===== src/rtl/add_sequencer.sv =====
// Sequencer for a 4-bit combinational ripple adder: takes operand pairs, holds them
// on the adder for SETTLE cycles, returns the captured sum, and keeps a running total.
module add_sequencer #(
    parameter int unsigned SETTLE = 2
) (
    input  logic       clk,
    input  logic       rst_n,
    input  logic       in_valid,
    output logic       in_ready,
    input  logic [3:0] in_a,
    input  logic [3:0] in_b,
    output logic [3:0] add_a,
    output logic [3:0] add_b,
    input  logic [4:0] add_s,
    output logic       out_valid,
    input  logic       out_ready,
    output logic [4:0] out_sum,
    input  logic       acc_clr,
    output logic [7:0] acc_total
);

    localparam int unsigned OP_W  = 4;
    localparam int unsigned SUM_W = 5;
    localparam int unsigned ACC_W = 8;
    localparam int unsigned CNT_W = 4;

    typedef enum logic [1:0] {
        ST_IDLE,
        ST_SETTLE,
        ST_HOLD
    } state_t;

    state_t            state_q, state_d;
    logic [CNT_W-1:0]  cnt_q, cnt_d;
    logic [OP_W-1:0]   add_a_d, add_b_d;
    logic [SUM_W-1:0]  out_sum_d;
    logic              out_valid_d;
    logic [ACC_W-1:0]  acc_total_d;
    logic              out_xfer;

    assign in_ready = (state_q == ST_IDLE);
    assign out_xfer = out_valid && out_ready;

    // Next-state, operand capture, sum capture and accumulator update
    always_comb begin
        state_d     = state_q;
        cnt_d       = cnt_q;
        add_a_d     = add_a;
        add_b_d     = add_b;
        out_sum_d   = out_sum;
        out_valid_d = out_valid;
        acc_total_d = acc_total;

        case (state_q)
            ST_IDLE: begin
                if (in_valid) begin
                    add_a_d = in_a;
                    add_b_d = in_b;
                    cnt_d   = CNT_W'(SETTLE - 1);
                    state_d = ST_SETTLE;
                end
            end
            ST_SETTLE: begin
                if (cnt_q != '0) begin
                    cnt_d = cnt_q - CNT_W'(1);
                end else begin
                    out_sum_d   = add_s;
                    out_valid_d = 1'b1;
                    state_d     = ST_HOLD;
                end
            end
            ST_HOLD: begin
                if (out_ready) begin
                    out_valid_d = 1'b0;
                    state_d     = ST_IDLE;
                end
            end
            default: state_d = ST_IDLE;
        endcase

        // Clear takes priority, then the delivered sum is folded in
        if (acc_clr) begin
            acc_total_d = out_xfer ? ACC_W'(out_sum) : '0;
        end else if (out_xfer) begin
            acc_total_d = acc_total + ACC_W'(out_sum);
        end
    end

    always_ff @(posedge clk or negedge rst_n) begin
        if (!rst_n) begin
            state_q   <= ST_IDLE;
            cnt_q     <= '0;
            add_a     <= '0;
            add_b     <= '0;
            out_sum   <= '0;
            out_valid <= 1'b0;
            acc_total <= '0;
        end else begin
            state_q   <= state_d;
            cnt_q     <= cnt_d;
            add_a     <= add_a_d;
            add_b     <= add_b_d;
            out_sum   <= out_sum_d;
            out_valid <= out_valid_d;
            acc_total <= acc_total_d;
        end
    end

endmodule


===== config.mk =====
export PLATFORM = asap7
export DESIGN_NAME = add_sequencer
export DESIGN_NICKNAME = d
export VERILOG_FILES = /design/src/rtl/add_sequencer.sv
export SDC_FILE = /design/constraint.sdc
export NUM_CORES = 1
export LEC_CHECK = 0
export ABC_AREA = 1
export BUFFER_PORTS_ARGS = -buffer_cell BUFx4_ASAP7_75t_R
export CORE_MARGIN = 1
export CORE_UTILIZATION = 40
export CORNER = WC
export CTS_CLUSTER_SIZE = 10
export DETAILED_ROUTE_END_ITERATION = 8
export SETUP_SLACK_MARGIN = 5.0
export SLEW_MARGIN = 10
export SYNTH_ARGS = -nofsm -noshare
export SYNTH_HDL_FRONTEND = slang
export SYNTH_SLANG_ARGS = --single-unit

===== constraint.sdc =====
# times in ps, capacitances in fF
create_clock -name clk -period 1070 [get_ports clk]
set_input_delay 107 -clock clk [delete_from_list [all_inputs] [get_ports clk]]
set_output_delay 107 -clock clk [all_outputs]
set_load 1 [all_outputs]

==> impl_metrics.tcl, run 1 <==
set metrics [dict create \
    wl_m2_um 157 \
    grt_pass1_vias 1467 \
    final_common_cell "BUFx4" \
    die_h_um 9.68 \
    clkLatencyLatePin_ps 78 \
    final_layout_size_suffix_gt1_frac 0.254 \
    fin_crit_ps 413 \
    first_pass_iters 4 \
    cts_inserted_buffers 3 \
    setup_viol 0 \
    drv_cap 0 \
    hold_viol 0 \
    place_inst 292 \
    ys_seq_area_frac 0.450 \
    critPathLaunch "state_q[0]$_DFFE_PN0P_" \
    cp_top_family "flip-flops" \
    cts.clk_slew.worst_paths_ps 75 \
    clock-sinks 28 \
    clock_tree.root_cell "BUFx2" \
    cp-start-kind "flip-flop" \
    dpl.hpwl_um 305 \
    n_antenna_cell 0 \
    syn_area_per_cell_sq_um 0.134 \
    core_area_sq_um 57.6 \
    cp.buffers_inverters 1 \
    routabilityCongestion 0.503 \
    drt-wirelength-per-cell_um 1.30 \
    grt_pass1_wl_um 640 \
    setup_tns_ps 0 \
    power_density_mw_per_mm2 4380 \
    cts_hold_buf 0 \
    grt_max_degree 29 \
    r2r_cells 7 \
    slew_headroom 0.520 \
    grt-ovfl-total 0 \
    synth_cells 176 \
    wirelength_um 386 \
    rr_endpoint "acc_total[4]$_DFFE_PN0P_" \
    p_leak_nw 286 \
    final.setup_skew_ps 8.33 \
    cp_cell_sequence "AND2x4 > BUFx4" \
    synth-seq-cells 28 \
    status "complete, no violations" \
    drcViolationCount 0 \
    hold_class "in2async" \
    fmax_mhz 2420 \
    clock_path_buffers 2 \
    cp.arrival_ps 306 \
    rsz0062_at_grt "no" \
    htree_levels 1 \
    vias 1565 \
    cts_tree "built" \
    synth_top_area_frac 0.450 \
    die_area_sq_um 93.6 \
    wl_m3_um 170 \
    endpoint_kind "output pin" \
    postCtsSetupBuffers 0 \
    nets 260 \
    finalNonFillerCells 296 \
    rows 28 \
    irDropWorstVdd_mv 0.886 \
    cts_resized 0 \
    ant_nets 0 \
    initial_utilization 0.410 \
    crit_slowest_cell "DFFASRHQNx1" \
    tightest_slew_ps 154 \
    mostFrequentLayoutCells "40 x BUFx4, 37 x INVx1, 28 x DFFASRHQNx1, 28 x TIEHIx1, 23 x NOR2x1" \
    yosysUniqueCellTypes 28 \
    die_w_um 9.68 \
    r2r_slack_ps 665 \
    worstSetupPathType "reg2out" \
    cp_data_required_time_ps 963 \
    synthTopCellsByArea "DFFASRHQNx1 45%, NOR2x1 8.5%, INVx1 6.9%" \
    finalCritPeriodShare 0.386 \
    m4_length_um 32 \
    r2r_start "out_sum[1]$_DFFE_PN0P_" \
    synth_area_sq_um 23.6 \
    area_growth_pct 26.9 \
    viasPerCell 5.29 \
    track_usage 0.0546 \
    maxSlewViolCount 0 \
    crit_path_max_fanout 10 \
    port_buffers 40 \
    critPathMaxStageDelay_ps 128 \
    drt_iter0_markers 38 \
    ios 41 \
    ys_warn_count 1 \
    yosysTopAreaCell "DFFASRHQNx1" \
]
## layer usage
metal	share of wire	GRT usage	vias up
M1	-	-	636
M7	0	0	-
M5	0.065	0.0263	0
M6	0	0	0
M3	0.44	0.0986	69
M2	0.41	0.126	831
M4	0.083	0.0185	29
## logic make-up (layout without fill, tap and decap cells)
group,count (synthesis),count (layout),share of synthesized area
and+or+nand+nor,55,55,0.215
buffers and inverters,45,82,0.107
AOI/OAI and AO/OA,40,40,0.176
DFF,28,28,0.450
xor gates and xnor gates,6,6,0.0408
adders and majority gates,1,1,0.00866
other,1,28,0.00186
## through the flow
step                 util  setup slack, ps  total power [mW]  hold slack (ps)  area [sq um]
detailed placement  0.515              673             0.123             82.4          29.6
CTS                 0.520              652             0.133             27.5          29.9
global placement    0.515              674             0.123             84.7          29.6
global route        0.520              643             0.137             24.4          29.9
finish              0.520              657             0.131             27.2          29.9
floorplan               -              695             0.107             78.8          24.8
## flip-flops by register name, indices dropped and copies added (netlist names)
| signal | count |
|---|---|
| add_a | 4 |
| out_valid | 1 |
| out_sum | 5 |
| state_q | 2 |
| cnt_q | 4 |
| add_b | 4 |
| acc_total | 8 |
## worst register-to-register path, stage delays in order, from the launching register on
cell         delay (ps)
DFFASRHQNx1         121
INVx1                43
FAx1                 63
NOR3x1               55
NOR2x1               30
AND2x2               37
OAI21x1              15
NAND2x1              17
## cell usage after synthesis
master	number
AO21x1	17
OA21x2	4
NOR2x1	23
NAND2x2	1
NOR3x1	2
INVx1	37
INVx2	1
BUFx5	1
AND2x4	1
NAND2x1	15
OAI22x1	1
DFFASRHQNx1	28
AOI21x1	5
BUFx3	2
BUFx6f	1
OAI21x1	9
XNOR2x2	3
AO21x2	1
BUFx2	2
AND2x2	3
AO32x1	1
OR3x1	1
AO22x1	2
FAx1	1
XOR2x2	3
AND3x1	9
BUFx12f	1
TIEHIx1	1
## layout make-up
class	count	area, sq um
repair buffers	40	4.08
flip-flops and latches	28	10.6
fillers	338	27.6
tie cells	28	1.22
clock buffers	3	0.219
multi-input cells	102	10.4
well taps	56	1.63
clock inverters	1	0.0729
inverters	38	1.68
## where the power goes
part / internal [mW] / switching (mW)
Combinational: 0.0397 / 0.0366
Clock: 0.00264 / 0.00739
Sequential: 0.0362 / 0.00825
## worst max path at each step
stage,end,slack (ps),depth (start not counted)
2_1_floorplan,acc_total[4]$_DFFE_PN0P_,695,7
3_3_place_gp,acc_total[7]$_DFFE_PN0P_,674,6
3_5_place_dp,acc_total[7]$_DFFE_PN0P_,673,8
4_1_cts,in_ready,652,2
5_1_grt,in_ready,643,2
6_report,in_ready,657,2
No activity file was read; power rests on OpenSTA's default activity.
==> run 2, diff against run 1 <==
--- a/config.mk
+++ b/config.mk
@@ -5,7 +5,7 @@
 export SDC_FILE = /design/constraint.sdc
 export NUM_CORES = 1
 export LEC_CHECK = 0
-export ABC_AREA = 1
+export ABC_AREA = 0
 export BUFFER_PORTS_ARGS = -buffer_cell BUFx4_ASAP7_75t_R
 export CORE_MARGIN = 1
 export CORE_UTILIZATION = 40
==> constraint.sdc (replaced) <==
# times in ps, capacitances in fF
create_clock -name clk -period 400 [get_ports clk]
set_input_delay 40 -clock clk [delete_from_list [all_inputs] [get_ports clk]]
set_output_delay 40 -clock clk [all_outputs]
set_load 1 [all_outputs]
==> impl_metrics.tcl, run 2 <==
set metrics [dict create \
    synth_common_cells "30 x INVx1, 28 x DFFASRHQNx1, 22 x AO21x1, 12 x AND3x1, 12 x NAND2x1" \
    crit_slowest_cell "DFFASRHQNx1" \
    drcViolationCount 0 \
    track_usage 0.0631 \
    r2r_slack_ps -10 \
    yosysTopAreaCell "DFFASRHQNx1" \
    finalCritPeriodShare 1.02 \
    cp.arrival_ps 465 \
    yosysMostFrequentCell "INVx1" \
    final_common_cell "BUFx4" \
    power_density_mw_per_mm2 10900 \
    grt_max_degree 29 \
    rsz0062_at_grt "yes" \
    area_growth_pct 36.5 \
    port_buffers 40 \
    cp-start-kind "flip-flop" \
    htree_levels 1 \
    min_path_cells 3 \
    synth_top_area_frac 0.450 \
    cts_inserted_buffers 3 \
    ios 41 \
    fin_crit_ps 410 \
    vias 1808 \
    p_leak_nw 335 \
    r2r_start "out_sum[0]$_DFFE_PN0P_" \
    cp_data_required_time_ps 456 \
    clock_tree.root_cell "BUFx2" \
    synth_compound_area_frac 0.191 \
    postPlaceCellArea_sq_um 30.8 \
    hold_class "in2reg" \
    clock_path_buffers 2 \
    top_register "acc_total" \
    syn_area_per_cell_sq_um 0.133 \
    synth-xor-area-share 0.0210 \
    cp_cell_sequence "NOR2x1 > FAx1 > MAJx2 > AO21x1 > MAJx2 > OA21x2 > OA21x2" \
    holdPathEnd "out_sum[4]$_DFFE_PN0P_" \
    critPathMaxStageDelay_ps 106 \
    routabilityCongestion 0.528 \
    die_area_sq_um 93.6 \
    cp.buffers_inverters 0 \
    final.setup_skew_ps 10.4 \
    ys_seq_area_frac 0.450 \
    r2r_cells 7 \
    tightest_slew_ps 194 \
    synthArstFlopShare 1.00 \
    setup_ws_ps -9.60 \
    synthAdderAreaFrac 0.0198 \
    clkLatencyLatePin_ps 79 \
    slew_headroom 0.394 \
    n_antenna_cell 0 \
    synthFlopType "DFFASRHQNx1" \
    cts_tree "built" \
    rows 28 \
    grt_pass1_vias 1780 \
    finalNonFillerCells 323 \
    first_pass_iters 3 \
    drv_cap 0 \
    nets 287 \
    status "finished, violations left" \
    hold_viol 0 \
    fin_util 0.559 \
    grt-ovfl-total 0 \
    synth-seq-cells 28 \
    place_inst 306 \
    synthTopCellsByArea "DFFASRHQNx1 45%, AO21x1 8.2%, INVx1 5.6%" \
    fmax_mhz 2440 \
    irDropWorstVdd_mv 2.55 \
    worstSetupPathType "reg2reg" \
    rr_endpoint "acc_total[7]$_DFFE_PN0P_" \
    mostFrequentLayoutCells "40 x BUFx4, 30 x BUFx2, 28 x DFFASRHQNx1, 28 x TIEHIx1, 27 x INVx1" \
    critPathLaunch "out_sum[0]$_DFFE_PN0P_" \
    violations "setup timing" \
    wirelength_um 440 \
    clock-sinks 28 \
    die_h_um 9.68 \
    grt_pass1_wl_um 746 \
    setup_tns_ps -17.3 \
    die_w_um 9.68 \
    core_area_sq_um 57.6 \
    cts.clk_slew.worst_paths_ps 77 \
    drt_iter0_markers 24 \
    drt-wirelength-per-cell_um 1.36 \
    ant_nets 0 \
    dpl.hpwl_um 338 \
    synth_cells 177 \
    ys_warn_count 1 \
    cp_top_family "adder cells" \
    hold_ws_ps 12.4 \
    largest_reg_flops 8 \
    setup_viol 2 \
    initial_utilization 0.410 \
    endpoint_kind "flip-flop" \
    min_from "add_s[4]" \
    synthSimpleGateAreaFrac 0.226 \
    crit_path_max_fanout 4 \
    viasPerCell 5.60 \
    final_layout_size_suffix_gt1_frac 0.382 \
    final_area_sq_um 32.2 \
    synth_comb_area_leader "simple AND/OR/NAND/NOR gates" \
    maxSlewViolCount 0 \
    largestRegisters "acc_total x8, out_sum x5" \
    yosysUniqueCellTypes 31 \
    synth_area_sq_um 23.6 \
]
-- run 2: tightest hold or removal path, stage by stage --
cell and delay, ps:
BUFx4 34, AND2x2 30, AO21x1 26
-- run 2: cells by family (layout without fill, tap and decap cells) --
logic type	after synthesis	count (layout)
compound gates	43	43
fa+ha+maj	3	3
flops	28	28
buf+inv	40	103
other cells	1	28
simple gates	59	59
xor+xnor	3	3
-- run 2: where the power goes --
part           total [mW]  switching, mW  internal, mW
combinational       0.208         0.0920         0.116
clock              0.0268         0.0198       0.00706
sequential          0.116         0.0216        0.0942
-- run 2: how the worst max path moves through the flow --
stage	end	cells past startpoint	slack (ps)
finish	acc_total[7]$_DFFE_PN0P_	7	-10
global route	acc_total[7]$_DFFE_PN0P_	7	-26
floorplan	acc_total[6]$_DFFE_PN0P_	8	-49
CTS	acc_total[7]$_DFFE_PN0P_	7	-15
global placement	acc_total[6]$_DFFE_PN0P_	7	-3
detailed placement	acc_total[7]$_DFFE_PN0P_	7	-7
-- run 2: layout make-up --
class	instances	area (sq um)
Timing Repair Buffer	68	6.20
Tap cell	56	1.63
Tie cell	28	1.22
Fill cell	323	25.4
Sequential cell	28	10.6
Multi-Input combinational cell	108	10.8
Inverter	31	1.41
Clock buffer	3	0.219
Clock inverter	1	0.0729
-- run 2: timing repair --
action | 4_1_cts | 5_1_grt
hold endpoints to repair | 37 | 0
resized for setup | 0 | 4
setup buffers | 0 | 2
endpoints found under the setup margin | 3 | 4
hold buffers | 11 | 0
pin swaps | 0 | 1
-- run 2: per-stage QoR --
step	setup slack (ps)	power (mW)
final	-9.60	0.351
after global routing	-26.3	0.367
after CTS	-15.4	0.350
after detailed placement	-7.17	0.322
after global placement	-3.28	0.321
after floorplan	-49.5	0.258
-- run 2: layer usage --
metal,track usage,wire length (um),vias up
M1,-,-,727
M2,0.138,164,968
M3,0.125,216,85
M4,0.0203,35,28
M5,0.0249,24,0
M6,0,0,0
M7,0,0,-
==> run 3, diff against run 2 <==
--- a/config.mk
+++ b/config.mk
@@ -7,11 +7,14 @@
 export LEC_CHECK = 0
 export ABC_AREA = 0
 export BUFFER_PORTS_ARGS = -buffer_cell BUFx4_ASAP7_75t_R
+export CELL_PAD_IN_SITES_DETAIL_PLACEMENT = 0
+export CELL_PAD_IN_SITES_GLOBAL_PLACEMENT = 1
 export CORE_MARGIN = 1
 export CORE_UTILIZATION = 40
 export CORNER = WC
 export CTS_CLUSTER_SIZE = 10
 export DETAILED_ROUTE_END_ITERATION = 8
+export PLACE_DENSITY_LB_ADDON = 0.1
 export SETUP_SLACK_MARGIN = 5.0
 export SLEW_MARGIN = 10
 export SYNTH_ARGS = -nofsm -noshare
==> constraint.sdc (replaced) <==
# times in ps, capacitances in fF
create_clock -name clk -period 510 [get_ports clk]
set_input_delay 51 -clock clk [delete_from_list [all_inputs] [get_ports clk]]
set_output_delay 51 -clock clk [all_outputs]
set_load 1 [all_outputs]
==> impl_metrics.tcl, run 3 (same netlist as run 2, synthesis figures left out) <==
set metrics [dict create \
    tightest_slew_ps 130 \
    first_pass_iters 3 \
    ios 41 \
    htree_levels 1 \
    final_area_sq_um 31.0 \
    rows 28 \
    rr_endpoint "acc_total[6]$_DFFE_PN0P_" \
    initial_utilization 0.410 \
    m4_length_um 39 \
    cp_data_required_time_ps 573 \
    drt_iter0_markers 35 \
    vias 1756 \
    finalCritPeriodShare 0.880 \
    r2r_cells 7 \
    wl_m2_um 151 \
    cp-start-kind "flip-flop" \
    cts.clk_slew.worst_paths_ps 75 \
    power_density_mw_per_mm2 8590 \
    hold_class "in2reg" \
    multiInputGateArea_sq_um 10.8 \
    rsz0062_at_grt "no" \
    seq_area_sq_um 10.6 \
    r2r_slack_ps 61 \
    largest_reg_flops 8 \
    top_layer_used "M5" \
    maxSlewViolCount 0 \
    grt_max_degree 20 \
    grt-ovfl-total 0 \
    slew_headroom 0.593 \
    n_antenna_cell 0 \
    fmax_mhz 2230 \
    setup_tns_ps 0 \
    setup_viol 0 \
    die_area_sq_um 93.6 \
    viasPerCell 5.72 \
    clock_path_buffers 2 \
    track_usage 0.0649 \
    fin_crit_ps 449 \
    mostFrequentLayoutCells "40 x BUFx4, 30 x INVx1, 28 x DFFASRHQNx1, 28 x TIEHIx1, 22 x AO21x1" \
    drv_cap 0 \
    fillCellCount 333 \
    die_h_um 9.68 \
    clkLatencyLatePin_ps 79 \
    cts_resized 0 \
    status "complete, no violations" \
    holdPathEnd "state_q[1]$_DFFE_PN0P_" \
    grt_pass1_vias 1735 \
    largestRegisters "acc_total x8, out_sum x5" \
    final.setup_skew_ps 9.77 \
    p_leak_nw 314 \
    clock_tree.root_cell "BUFx2" \
    final_common_cell "BUFx4" \
    grt_pass1_wl_um 759 \
    wirelength_um 456 \
    drcViolationCount 0 \
    min_from "out_ready" \
    top_register "acc_total" \
    routabilityCongestion 0.537 \
    die_w_um 9.68 \
    endpoint_kind "flip-flop" \
    cts_inserted_buffers 3 \
    nets 271 \
    port_buffers 40 \
    clock-sinks 28 \
    worstSetupPathType "reg2reg" \
    wl_m3_um 241 \
    postPlaceCellArea_sq_um 29.8 \
    final_layout_size_suffix_gt1_frac 0.331 \
    core_area_sq_um 57.6 \
    postCtsSetupBuffers 0 \
    area_growth_pct 31.5 \
    ant_nets 0 \
    drt-wirelength-per-cell_um 1.49 \
    irDropWorstVdd_mv 1.39 \
    r2r_start "out_sum[1]$_DFFE_PN0P_" \
    hold_viol 0 \
    crit_path_max_fanout 4 \
    cp.arrival_ps 512 \
    dpl.hpwl_um 344 \
    min_path_cells 3 \
    cts_tree "built" \
]
## run 3: cell types whose count changed in the layout (fill, tap and decap cells not counted), sizes merged
cell / before / now
BUF: 71 / 56
INV: 32 / 31
## run 3: cell type report
cell class                      instances  area share
Tie cell                               28      0.0395
Sequential cell                        28       0.342
Timing Repair Buffer                   52       0.160
Inverter                               31      0.0442
Tap cell                               56      0.0527
Multi-Input combinational cell        108       0.349
Clock buffer                            4      0.0127
## run 3: worst max path at each step
stage                                   from                       end  slack (ps)  cells past startpoint
floorplan           acc_total[1]$_DFFE_PN0P_  acc_total[6]$_DFFE_PN0P_          54                      8
global placement    acc_total[0]$_DFFE_PN0P_  acc_total[7]$_DFFE_PN0P_          67                      7
detailed placement  acc_total[0]$_DFFE_PN0P_  acc_total[7]$_DFFE_PN0P_          63                      7
CTS                 acc_total[0]$_DFFE_PN0P_  acc_total[7]$_DFFE_PN0P_          58                      7
global route          out_sum[1]$_DFFE_PN0P_  acc_total[6]$_DFFE_PN0P_          43                      7
finish                out_sum[1]$_DFFE_PN0P_  acc_total[6]$_DFFE_PN0P_          61                      7
## run 3: per-layer routing
layer  up-vias  track usage
M7           -            0
M6           0            0
M5           0       0.0282
M4          26       0.0230
M3          92        0.143
M2         943        0.120
M1         695            -
## run 3: what timing repair did
item / in CTS / in global routing
hold endpoints to repair: 36 / 0
hold buffers: 11 / 0
setup endpoints to repair: 0 / 0
## run 3: critical path, cell delays in order (launching register included)
cell         delay, ps
DFFASRHQNx1        113
INVx1               44
FAx1                58
MAJx2               60
AO21x1              42
MAJx2               55
OAI21x1             19
OA211x2             40
## run 3: power breakdown
group / total (mW) / internal, mW / switching (mW)
registers: 0.0957 / 0.0738 / 0.0217
logic: 0.146 / 0.0810 / 0.0645
clock network: 0.0250 / 0.00995 / 0.0151
total: 0.266 / 0.165 / 0.101
## run 3: metrics by stage
stage | setup slack [ps] | utilization | instances | total power [mW] | hold slack, ps
2_1_floorplan | 53.5 | - | 204 | 0.202 | 22.8
3_3_place_gp | 67.0 | 0.518 | 292 | 0.243 | 79.0
3_5_place_dp | 63.1 | 0.518 | 292 | 0.243 | 79.0
4_1_cts | 58.0 | 0.539 | 307 | 0.269 | 3.69
5_1_grt | 43.4 | 0.539 | 307 | 0.279 | 1.22
6_report | 61.0 | 0.539 | 307 | 0.266 | 6.63
